--- src/rtl/opsel_pkg.sv ---
// Shared width helpers for the operand selector FIFO.
// The entry struct depends on the W/NSRC parameters of each instance, so it is declared in the
// top level from these helpers rather than here.
package opsel_pkg;

  // Width of the B-source select field; at least one bit even for a single source.
  function automatic int unsigned sel_w(input int unsigned nsrc);
    return (nsrc <= 2) ? 1 : $clog2(nsrc);
  endfunction

  // Width of an occupancy counter that must represent 0..depth inclusive.
  function automatic int unsigned cnt_w(input int unsigned depth);
    return $clog2(depth + 1);
  endfunction

  // Even parity bit over an operand pair: stored bit makes the total number of ones even.
  function automatic logic even_par(input logic [63:0] a, input logic [63:0] b);
    return ^{a, b};
  endfunction

endpackage

--- src/rtl/opsel_fifo.sv ---
// Generic synchronous FIFO of entry structs with an occupancy count.
// count is the only source of full/empty; pointers wrap naturally because DEPTH is a power of 2.
module opsel_fifo #(
  parameter int unsigned DEPTH = 4,
  parameter int unsigned CW    = 3,
  parameter type         entry_t = logic
) (
  input  logic          clk,
  input  logic          rst,
  input  logic          push,
  input  entry_t        wdata,
  input  logic          pop,
  output entry_t        rdata,
  output logic [CW-1:0] count,
  output logic          full,
  output logic          empty
);

  localparam int unsigned PW = $clog2(DEPTH);

  entry_t          mem [DEPTH];
  logic [PW-1:0]   wr_ptr;
  logic [PW-1:0]   rd_ptr;
  logic [CW-1:0]   cnt_q;
  logic            do_push;
  logic            do_pop;

  // Accept only when there is room / data; a full FIFO refuses a push even while popping.
  always_comb begin
    full    = (cnt_q == CW'(DEPTH));
    empty   = (cnt_q == '0);
    do_push = push && !full;
    do_pop  = pop && !empty;
    count   = cnt_q;
    rdata   = mem[rd_ptr];
  end

  // Pointer and occupancy update; reset discards all entries.
  always_ff @(posedge clk) begin
    if (rst) begin
      wr_ptr <= '0;
      rd_ptr <= '0;
      cnt_q  <= '0;
    end else begin
      if (do_push) wr_ptr <= wr_ptr + PW'(1);
      if (do_pop)  rd_ptr <= rd_ptr + PW'(1);
      if (do_push && !do_pop)      cnt_q <= cnt_q + CW'(1);
      else if (do_pop && !do_push) cnt_q <= cnt_q - CW'(1);
    end
  end

  // Storage array; contents are don't-care until written because reads are gated by count.
  always_ff @(posedge clk) begin
    if (!rst && do_push) mem[wr_ptr] <= wdata;
  end

endmodule

--- src/rtl/operand_select_fifo.sv ---
// Operand selector with elastic buffering: captures A and one of NSRC B sources per beat and
// queues {A, B, sel} toward the ALU. Optional macro OPSEL_PARITY_EN adds per-entry parity and a
// registered par_err pulse on pop.
module operand_select_fifo
  import opsel_pkg::*;
#(
  parameter int unsigned  W     = 8,
  parameter int unsigned  NSRC  = 4,
  parameter int unsigned  DEPTH = 4,
  localparam int unsigned SW    = sel_w(NSRC),
  localparam int unsigned CW    = cnt_w(DEPTH)
) (
  input  logic            clk,
  input  logic            rst,
  input  logic            in_valid,
  output logic            in_ready,
  input  logic [W-1:0]    da,
  input  logic [NSRC*W-1:0] db_bus,
  input  logic [SW-1:0]   sel,
  output logic            out_valid,
  input  logic            out_ready,
  output logic [W-1:0]    dataa,
  output logic [W-1:0]    datab,
  output logic [SW-1:0]   out_sel,
  output logic [CW-1:0]   count,
`ifdef OPSEL_PARITY_EN
  output logic            par_err,
`endif
  output logic            sel_err
);

  typedef struct packed {
    logic [W-1:0]  a;
    logic [W-1:0]  b;
    logic [SW-1:0] tag;
`ifdef OPSEL_PARITY_EN
    logic          par;
`endif
  } entry_t;

  logic          sel_bad;
  logic [W-1:0]  b_sel;
  entry_t        wentry;
  entry_t        head;
  logic          full;
  logic          empty;
  logic          push;
  logic          pop;
  logic          sel_err_q;

  // Source mux; an out-of-range select falls back to source 0 but keeps the raw tag.
  always_comb begin
    sel_bad = (32'(sel) >= NSRC);
    b_sel   = db_bus[0 +: W];
    if (!sel_bad) b_sel = db_bus[32'(sel) * W +: W];
    wentry     = '0;
    wentry.a   = da;
    wentry.b   = b_sel;
    wentry.tag = sel;
`ifdef OPSEL_PARITY_EN
    wentry.par = even_par(64'(da), 64'(b_sel));
`endif
  end

  // Handshakes; in_ready is a function of occupancy only.
  always_comb begin
    in_ready  = !full;
    out_valid = !empty;
    push      = in_valid && in_ready;
    pop       = out_valid && out_ready;
  end

  opsel_fifo #(
    .DEPTH   (DEPTH),
    .CW      (CW),
    .entry_t (entry_t)
  ) u_fifo (
    .clk   (clk),
    .rst   (rst),
    .push  (push),
    .wdata (wentry),
    .pop   (pop),
    .rdata (head),
    .count (count),
    .full  (full),
    .empty (empty)
  );

  // Head fields are forced to zero whenever nothing is valid.
  always_comb begin
    dataa   = out_valid ? head.a   : '0;
    datab   = out_valid ? head.b   : '0;
    out_sel = out_valid ? head.tag : '0;
    sel_err = sel_err_q;
  end

  // Sticky flag for any accepted beat carrying an illegal select.
  always_ff @(posedge clk) begin
    if (rst)                  sel_err_q <= 1'b0;
    else if (push && sel_bad) sel_err_q <= 1'b1;
  end

`ifdef OPSEL_PARITY_EN
  // One-cycle pulse after a pop whose head no longer matches its stored parity.
  always_ff @(posedge clk) begin
    if (rst) par_err <= 1'b0;
    else     par_err <= pop && (even_par(64'(head.a), 64'(head.b)) != head.par);
  end
`endif

endmodule

--- config.mk ---
export PLATFORM = asap7
export DESIGN_NAME = operand_select_fifo
export DESIGN_NICKNAME = d
export VERILOG_FILES = /design/src/rtl/opsel_pkg.sv /design/src/rtl/opsel_fifo.sv /design/src/rtl/operand_select_fifo.sv
export SDC_FILE = /design/constraint.sdc
export NUM_CORES = 1
export LEC_CHECK = 0
export BUFFER_PORTS_ARGS = -buffer_cell BUFx2_ASAP7_75t_R
export CAP_MARGIN = 5
export CORE_MARGIN = 2
export CORE_UTILIZATION = 53
export CORNER = BC
export DETAILED_ROUTE_END_ITERATION = 16
export GPL_ROUTABILITY_DRIVEN = 0
export PLACE_DENSITY = 0.87
export SLEW_MARGIN = 25
export SYNTH_ARGS = -nofsm -noshare
export SYNTH_HDL_FRONTEND = slang
export SYNTH_SLANG_ARGS = --single-unit
--- constraint.sdc ---
# times in ps, capacitances in fF
create_clock -name clk -period 460 [get_ports clk]
set_input_delay 23 -clock clk [delete_from_list [all_inputs] [get_ports clk]]
set_output_delay 23 -clock clk [all_outputs]
set_load 2 [all_outputs]
==> results of run 1 <==
==> cell usage in the layout (no fill, tap or decap), drive strengths merged <==
| master | Yosys | layout |
|---|---|---|
| OR3 | 17 | 17 |
| NAND3 | 1 | 1 |
| XNOR2 | 3 | 3 |
| AND3 | 22 | 22 |
| INV | 82 | 85 |
| DFFHQN | 81 | 81 |
| OA211 | 46 | 46 |
| AND2 | 8 | 8 |
| NAND2 | 50 | 50 |
| OR4 | 2 | 2 |
| AOI211 | 2 | 2 |
| BUF | 39 | 94 |
| FA | 1 | 1 |
| OA21 | 40 | 40 |
| AND4 | 2 | 2 |
| AOI21 | 20 | 20 |
| OAI21 | 17 | 17 |
| TIELO | 1 | 1 |
| AO21 | 62 | 62 |
| NOR2 | 29 | 29 |
==> stage by stage <==
step,worst slack (ps),hold WS [ps]
CTS,163.4,1.199
floorplan,228.1,17.73
finish,170.2,2.165
global placement,180.9,37.30
detailed placement,174.1,38.09
global route,160.5,0.1699
==> cell type report <==
class                      instances  area [um^2]
clock buffer                      13        1.779
inverter                          82        3.689
clock inverter                     3       0.2187
sequential                        81        23.63
tap                               78        2.274
tie                                1      0.04374
timing repair buffer              81        6.357
fill                             590        44.10
multi-input combinational        322        32.19
==> cells in the mapped netlist <==
master | number | area (um^2)
AOI21x1 | 20 | 2.333
OR3x1 | 10 | 0.8748
OR4x2 | 1 | 0.1166
AO21x2 | 1 | 0.1021
INVx1 | 80 | 3.499
AND2x2 | 7 | 0.6124
OA211x2 | 46 | 5.365
TIELOx1 | 1 | 0.04374
BUFx4f | 7 | 0.8165
OR3x2 | 7 | 0.7144
NOR2x1 | 28 | 2.449
AND4x2 | 1 | 0.1166
AOI211x1 | 2 | 0.3499
OR4x1 | 1 | 0.1021
NOR2x2 | 1 | 0.1458
DFFHQNx1 | 81 | 23.62
BUFx12f | 1 | 0.2624
BUFx3 | 8 | 0.6998
XNOR2x2 | 3 | 0.4811
BUFx2 | 20 | 1.458
OA21x2 | 40 | 4.082
NAND2x1 | 48 | 4.199
AND2x4 | 1 | 0.1458
AO21x1 | 61 | 5.336
INVx3 | 1 | 0.07290
NAND3x1 | 1 | 0.1604
NAND2x2 | 2 | 0.2916
FAx1 | 1 | 0.2041
OAI21x1 | 17 | 1.983
INVx6 | 1 | 0.1166
AND3x1 | 22 | 1.925
BUFx6f | 3 | 0.4374
AND4x1 | 1 | 0.1021
==> metal layers <==
layer  vias to the layer above  global-route usage (%)  routed length, um
M7                           -                       0                  0
M6                           0                       0                  0
M5                           0                   2.488                 51
M4                          53                   2.225                128
M3                         291                   13.85                632
M2                        2415                   14.96                462
M1                        1842                       -                  -
==> power by group through the flow <==
stage	logic (uW)	registers, uW	clock network (uW)
2_1_floorplan	574	593	0
3_3_place_gp	632	625	0
3_5_place_dp	639	628	0
4_1_cts	644	617	196
5_1_grt	689	615	203
6_report	653	607	196
==> what timing repair did <==
| item | in CTS | in global routing |
|---|---|---|
| hold endpoints to repair | 26 | 0 |
| hold buffers | 10 | 0 |
| resized for setup | 0 | 0 |
==> flip-flops by register name, summed over array words and instances, names as in the netlist, named ones only <==
| signal | flops |
|---|---|
| u_fifo.count | 3 |
| u_fifo.mem | 72 |
| u_fifo.rd_ptr | 2 |
| u_fifo.wr_ptr | 2 |
==> critical path, delay by kind of cell, from the launching register on <==
family	cells	cell delay, ps
buffers and inverters	2	75
AO/OA/AOI/OAI	2	69
flip-flops	1	74
==> cells by family (layout without fill, tap and decap cells) <==
kind of cell,Yosys count,in the layout,share of synthesized area (%)
AO/OA/AOI/OAI,187,187,30.93
XOR/XNOR,3,3,0.7611
adder cells (fa/ha/maj),1,1,0.3229
buffers and inverters,121,179,11.65
flip-flops,81,81,37.36
other,1,1,0.06919
AND/OR/NAND/NOR,131,131,18.91
==> path summary, 6_finish.rpt <==
path	from	slack [ps]	depth (start not counted)	endpoint
max	register	170	4	out_sel[1]
min	sel[0]	2	2	u_fifo.mem[3][0]
max reg2reg	u_fifo.count[1]	177	8	u_fifo.count[2]
min reg2reg	u_fifo.mem[1][0]	38	1	u_fifo.mem[1][0]
==> results.md, run 1 <==
- CTS Buf Count: 9
- Hold Path Class: in2reg
- Setup TNS: 0 ps
- Final Hold Viols: 0
- Clock-pin slew on the worst setup and hold paths: around 18 ps
- Startpoint Class: register
- Ant diodes: 0
- Cell count after synthesis: 525
- Clk Latency, worst-skew pair: 47 ps
- Crit-path cells: INVx1, OA211x2, OA21x2, BUFx2
- Library cells used by synthesis: 33
- Area Overhead vs Synth: 11.02%
- CP endpoint kind: primary output
- DR DRC count: 0
- Cell Rows: 39
- Vias in the first global route: 4,312
- Leakage Power: 0.04145 uW
- Routed Antenna Nets: 0
- Post-synthesis register bit count: 81
- Fin util: between 60% and 70%
- Final worst-path cycle share: approximately 63%
- Slowest stage delay, CP: 74 ps
- RSZ-0062 raised after global routing: false
- Number of nets in the layout: 625
- DR vias: 4,601
- Comb pwr share: 44.9%
- Synth warn: 1
- Slowest CP cell: DFFHQNx1
- First-pass GRT wire length: 2.048 mm
- Synth Net Count: 572
- TritonCTS clock tree: done
- Number of DRC markers in iteration 0: 164
- Post-route cell area: 70.19 um^2
- Sequential Power Share: 41.7%
- Status: finished, final reports clean
- Shortest period the worst path allows: between 200 and 300 ps
- Slew Limit Fails: 0
- Worst Path Required: 437 ps
- Mean Syn Cell Area: roughly 0.12 um^2
- Post-CTS setup buffer count: 0
- Sw Ratio: 33.83%
- Gr usage total: just under 7%
- Clock Power Share: 13.5%
- DP Area: 66.88 um^2
- Max frequency: about 3500 MHz
- CP arrival: 267 ps
- Vias/cell: 6.961
- Placed insts: 633
- Layout Cells excl Fill: 661
- TritonCTS Sinks: 81
- CTS root buffer: BUFx4
- Max-Cap Viols: 0
- Peak VDD IR: 7.438 mV
- Worst Skew: between 2 and 3 ps
- Worst-Margin Slew: 136.1 ps
- Wire per inst: approximately 1.9 um
- I/O Buffers: 68
- Setup CP Type: reg2out
- CORE AREA: between 100 and 150 um^2
- Largest net degree at the start of global routing: 73
- Final HPWL DP: 861.8 um
- Post-Syn Area: 63.22 um^2
- IO Count: 70
- Setup-failing EPs final: 0
- Power per cell area: around 21,000 mW/mm^2
- Die ar.: 222.6 um^2
- Power Total: 1456 uW
- Sequential element share of the synthesized area: 37.36%
- Routed WL: 1.275 mm
- Share of layout cells above drive strength 1: 36.02%
- Die width: 14.92 um
- Worst-case clock buffer depth: 2
- Max-slew headroom: 57.48%
- Grt ovf: 0
- Cell Int Power: 963.4 uW
- Pre-antenna DRT Iters: 2
- Max FO, Critical Path: 19
- Initial core utilization: 55.31%
- Height of the die: 14.92 um
- P_sw: 492.7 uW
- H-tree depth: 3
Power figures use the tool's default switching activity.
==> inputs of run 2 (changes only) <==
--- a/config.mk
+++ b/config.mk
@@ -8,11 +8,11 @@
 export BUFFER_PORTS_ARGS = -buffer_cell BUFx2_ASAP7_75t_R
 export CAP_MARGIN = 5
 export CORE_MARGIN = 2
-export CORE_UTILIZATION = 53
+export CORE_UTILIZATION = 52
 export CORNER = BC
 export DETAILED_ROUTE_END_ITERATION = 16
 export GPL_ROUTABILITY_DRIVEN = 0
-export PLACE_DENSITY = 0.87
+export PLACE_DENSITY = 0.89
 export SLEW_MARGIN = 25
 export SYNTH_ARGS = -nofsm -noshare
 export SYNTH_HDL_FRONTEND = slang
==> constraint.sdc (replaced) <==
# times in ps, capacitances in fF
create_clock -name clk -period 250 [get_ports clk]
set_input_delay 12.5 -clock clk [delete_from_list [all_inputs] [get_ports clk]]
set_output_delay 12.5 -clock clk [all_outputs]
set_load 2 [all_outputs]
==> results.md, run 2 (synthesis results as in run 1) <==
- Commonest non-fill, non-tap cell in the layout: BUFx2
- Clk Latency, worst-skew pair: 47 ps (about the same)
- Leakage Power: 0.04294 uW (+3.6%)
- Setup TNS: 0 ps (unchanged)
- Clock-pin slew on the worst setup and hold paths: 18 ps (about the same)
- Wire per inst: 1.915 um (-0.73%)
- Number of flip-flops in the largest register: 72 (unchanged)
- Hold Path Class: in2reg
- Status: finished, final reports clean
- Largest register by flop count: u_fifo.mem
- Cell Rows: 40 (+2.6%)
- Die ar.: 225.8 um^2 (+1.4%)
- Worst Hold Launch: sel[0]
- TritonCTS clock tree: done
- Startpoint Class: register
- Peak VDD IR: 16.15 mV (+120%)
- Height of the die: 15.03 um (+0.70%)
- Max frequency: 4168 MHz
- Final HPWL DP: 925.1 um (+7.3%)
- R2r startpoint: u_fifo.count[2]
- Initial core utilization: 53.40% (-1.9 points)
- Fin util: 61.29% (-0.12 points)
- Power per cell area: 37,890 mW/mm^2 (+83%)
- Placed insts: 649 (+2.5%)
- Number of DRC markers in iteration 0: 134 (-18%)
- CTS Buf Count: 9 (unchanged)
- Path depth of the worst reg2reg path: 8 (unchanged)
- Worst Path Required: 238 ps (-200 ps)
- CP arrival: 227 ps (-39 ps)
- Worst-case clock buffer depth: 2 (unchanged)
- Final Hold Viols: 0 (unchanged)
- Setup-failing EPs final: 0 (unchanged)
- Worst Hold Path EP: u_fifo.mem[3][0]
- Shortest period the worst path allows: 239.9 ps
- CTS root buffer: BUFx4
- Worst slack, placed: 49.95 ps (-124.1 ps)
- Max-slew headroom: 66.41% (+8.9 points)
- Worst R2R End: u_fifo.count[2]
- CP endpoint kind: primary output
- Die width: 15.03 um (+0.70%)
- I/O Buffers: 68 (unchanged)
- H-tree depth: 3 (unchanged)
- IO Count: 70 (unchanged)
- Grt ovf: 0 (unchanged)
- Worst Skew: 2.501 ps (-0.3413 ps)
- Worst setup margin: 10.09 ps (-160.1 ps)
- Slew Limit Fails: 0 (unchanged)
- Power Total: 2749 uW (+89%)
- WHS Path Cells: 3 (+1)
- Number of nets in the layout: 654 (+4.6%)
- Ant diodes: 0 (unchanged)
- Worst reg-to-reg setup slack: 52 ps (-125 ps)
- Pre-antenna DRT Iters: 4 (+2)
- DR DRC count: 0 (unchanged)
- Vias in the first global route: 4,581 (+6.2%)
- Area Overhead vs Synth: 14.78%
- Vias/cell: 6.815 (-2.1%)
- Layout Cells excl Fill: 692 (+4.7%)
- Most frequent cells in the layout: 97 x BUFx2, 80 x INVx1, 80 x DFFHQNx1, 61 x AO21x1, 48 x NAND2x1
- Routed Antenna Nets: 0 (unchanged)
- Routed WL: 1.325 mm (+3.9%)
- Setup CP Type: reg2out
- DR vias: 4,716 (+2.5%)
- Gr usage total: 7.077% (+0.19 points)
- RSZ-0062 raised after global routing: false
- First-pass GRT wire length: 2.124 mm (+3.7%)
- Final worst-path cycle share: 95.96%
- Max-Cap Viols: 0 (unchanged)
- Worst-Margin Slew: 107.5 ps (-28.56 ps)
- Largest net degree at the start of global routing: 37 (-49%)
- TritonCTS Sinks: 81 (unchanged)
- CORE AREA: 118.4 um^2 (+3.6%)
- Max FO, Critical Path: 30 (+11)
- Share of layout cells above drive strength 1: 39.05% (+3.0 points)
-- run 2: cell type report --
class | count | area (um^2)
Multi-Input combinational cell | 322 | 32.19
Timing Repair Buffer | 110 | 8.354
Sequential cell | 81 | 23.63
Tie cell | 1 | 0.04374
Tap cell | 80 | 2.333
Clock buffer | 14 | 2.172
Inverter | 82 | 3.689
Clock inverter | 2 | 0.1458
Fill cell | 575 | 45.82
-- run 2: how the worst max path moves through the flow --
stage | startpoint | to | slack [ps] | cells after the start
global route | register | datab[6] | 4 | 5
CTS | register | datab[6] | 11 | 5
global placement | u_fifo.count[2] | u_fifo.count[2] | 54 | 8
finish | register | datab[5] | 10 | 5
detailed placement | u_fifo.count[2] | u_fifo.count[2] | 50 | 8
floorplan | u_fifo.count[0] | u_fifo.count[2] | 18 | 9
-- run 2: metrics by stage --
stage,hold WS [ps],area (um^2)
detailed placement,28.72,68.28
floorplan,7.234,63.22
finish,3.523,72.56
global route,1.663,72.56
global placement,28.50,68.28
CTS,0.07631,72.35
-- run 2: what timing repair did --
action | 4_1_cts | 5_1_grt
endpoints found under the hold margin | 42 | 4
hold buffers | 24 | 3
resized for setup | 0 | 0
setup buffers | 0 | 0
-- run 2: where the power goes --
part | total, uW | internal [uW] | switching, uW
Combinational | 1250 | 670 | 585
Clock | 406 | 233 | 173
Sequential | 1090 | 931 | 158
-- run 2: critical path, stage by stage, from the launching register on --
cell and delay, ps:
DFFHQNx2 71, BUFx6f 30, NAND2x1 10, OA211x2 27, OA21x2 17, BUFx2 15
-- run 2: per-layer routing --
metal  track usage, %  vias up  routed length [um]
M1                  -     1900                   -
M2              13.98     2457                 433
M3              14.87      310                 666
M4              3.257       49                 178
M5              2.309        0                  47
M6                  0        0                   0
M7                  0        -                   0
==> inputs of run 3 (changes only) <==
==> constraint.sdc (replaced) <==
# times in ps, capacitances in fF
create_clock -name clk -period 193 [get_ports clk]
set_input_delay 9.65 -clock clk [delete_from_list [all_inputs] [get_ports clk]]
set_output_delay 9.65 -clock clk [all_outputs]
set_load 2 [all_outputs]
==> results.md, run 3 (synthesis results as in run 1) <==
- Final worst-path cycle share: 109.1%
- Wire per inst: 1.926 um (+0.58%)
- Power per cell area: 47,900 mW/mm^2 (+26%)
- Startpoint Class: register
- Peak VDD IR: 20.82 mV (+29%)
- Layout Cells excl Fill: 702 (+1.4%)
- H-tree depth: 3 (unchanged)
- CP endpoint kind: primary output
- Worst Path Required: 183 ps (-54 ps)
- TritonCTS Sinks: 81 (unchanged)
- DR vias: 4,867 (+3.2%)
- Worst Path Buf+Inv: 2 (unchanged)
- Hold Path Class: in2reg
- Worst setup margin: -17.64 ps (-27.73 ps)
- Vias/cell: 6.933 (+1.7%)
- Area Overhead vs Synth: 16.84%
- Largest register by flop count: u_fifo.mem
- Slowest CP cell: DFFHQNx2
- M4 wire length: 159 um (-11%)
- I/O Buffers: 68 (unchanged)
- Routed WL: 1.352 mm (+2.0%)
- Slowest stage delay, CP: 54 ps (-17 ps)
- Failing checks: negative setup slack
- Gr usage total: 7.000% (-0.078 points)
- Number of flip-flops in the largest register: 72 (unchanged)
- R2r startpoint: u_fifo.count[2]
- Worst reg-to-reg setup slack: -2 ps (-54 ps)
- Worst hold slack: 1.981 ps (-1.542 ps)
- Worst Hold Path EP: u_fifo.count[0]
- Die width: 15.03 um (unchanged)
- Path depth of the worst reg2reg path: 9 (+1)
- Worst-Margin Slew: 96.96 ps (-10.53 ps)
- CTS Buf Count: 9 (unchanged)
- Most frequent cells in the layout: 80 x BUFx2, 79 x INVx1, 79 x DFFHQNx1, 61 x AO21x1
- WHS Path Cells: 4 (+1)
- CORE AREA: 118.4 um^2 (unchanged)
- Initial core utilization: 53.40% (unchanged)
- Crit-path cells: BUFx16f, NAND2x1, OA211x2, OA21x2, BUFx2
- Max FO, Critical Path: 26 (-13%)
- Largest net degree at the start of global routing: 53 (+43%)
- Final Hold Viols: 0 (unchanged)
- CP delay by family, top: flip-flops
- Commonest non-fill, non-tap cell in the layout: BUFx2
- Share of layout cells above drive strength 1: 40.84% (+1.8 points)
- Max frequency: 4747 MHz
- Vias in the first global route: 4,408 (-3.8%)
- Fin util: 62.39% (+1.1 points)
- Power Total: 3538 uW (+29%)
- Setup TNS: -208.5 ps (-208.5 ps)
- Status: finished, violations left
- Wl on M2: 486 um (+12%)
- Clock-pin slew on the worst setup and hold paths: 18 ps (about the same)
- Worst R2R End: u_fifo.count[2]
- Number of nets in the layout: 664 (+1.5%)
- Number of DRC markers in iteration 0: 157 (+17%)
- Pre-antenna DRT Iters: 4 (unchanged)
- Ant diodes: 0 (unchanged)
- Die ar.: 225.8 um^2 (unchanged)
- Leakage Power: 0.04533 uW (+5.6%)
- Worst-case clock buffer depth: 2 (unchanged)
- Max-Cap Viols: 0 (unchanged)
- Setup CP Type: reg2out
- Routed wl M3: 655 um (-1.7%)
- IO Count: 70 (unchanged)
- Worst Skew: 3.021 ps (+0.5205 ps)
- Cell Rows: 40 (unchanged)
- First-pass GRT wire length: 2.107 mm (-0.80%)
- Routed Antenna Nets: 0 (unchanged)
- Final HPWL DP: 930.9 um (+0.63%)
- Setup-failing EPs final: 19 (+19)
- Worst Hold Launch: in_valid
- Clk Latency, worst-skew pair: 48 ps (about the same)
- DR DRC count: 0 (unchanged)
- Shortest period the worst path allows: 210.6 ps
- CTS root buffer: BUFx4
- Placed insts: 658 (+1.4%)
- Grt ovf: 0 (unchanged)
- RSZ-0062 raised after global routing: true
- Slew Limit Fails: 0 (unchanged)
- Height of the die: 15.03 um (unchanged)
- CP arrival: 201 ps (-26 ps)
- Max-slew headroom: 69.70% (+3.3 points)
- TritonCTS clock tree: done
-- run 3: where the power goes --
group	switching, uW	internal (uW)	total, uW
logic	790	950	1740
registers	199	1210	1410
clock network	214	178	391
-- run 3: worst max-delay path by stage --
stage | start | endpoint | slack (ps) | cells past startpoint
floorplan | u_fifo.count[1] | u_fifo.count[2] | -25 | 10
global placement | u_fifo.count[2] | u_fifo.count[2] | 2 | 9
detailed placement | u_fifo.count[2] | u_fifo.count[2] | -5 | 9
CTS | register | datab[3] | -11 | 5
global route | register | out_sel[1] | -19 | 5
finish | register | out_sel[1] | -18 | 5
-- run 3: per-stage QoR --
stage | setup WS [ps] | area (um^2)
floorplan | -25.26 | 63.36
global placement | 1.649 | 69.43
detailed placement | -4.713 | 69.43
CTS | -11.35 | 73.26
global route | -19.10 | 73.86
finish | -17.64 | 73.86
-- run 3: cell type report --
cell class | count | area [um^2]
multi-input combinational | 322 | 32.37
timing repair buffer | 120 | 10.18
clock buffer | 14 | 1.443
tap | 80 | 2.333
fill | 563 | 44.53
sequential | 81 | 23.65
inverter | 82 | 3.703
tie | 1 | 0.04374
clock inverter | 2 | 0.1458
-- run 3: tightest hold or removal path: cells and delay by family --
kind	cells	cell delay (ps)
AND/OR/NAND/NOR	1	13
buffers and inverters	1	18
AO/OA/AOI/OAI	2	20
-- run 3: per-layer routing --
layer	up-vias	track usage, %	part of all wire (%)
M3	326	14.13	48
M5	2	2.503	3.7
M2	2572	14.97	36
M4	47	2.465	12
M6	0	0	0
M7	-	0	0
M1	1920	-	-
-- run 3: what timing repair did --
action | in CTS | in global routing
resized for setup | 16 | 8
gates cloned | 0 | 1
endpoints found under the setup margin | 19 | 19
endpoints found under the hold margin | 42 | 1
pin swaps | 8 | 15
hold buffers | 22 | 1
setup buffers | 3 | 1
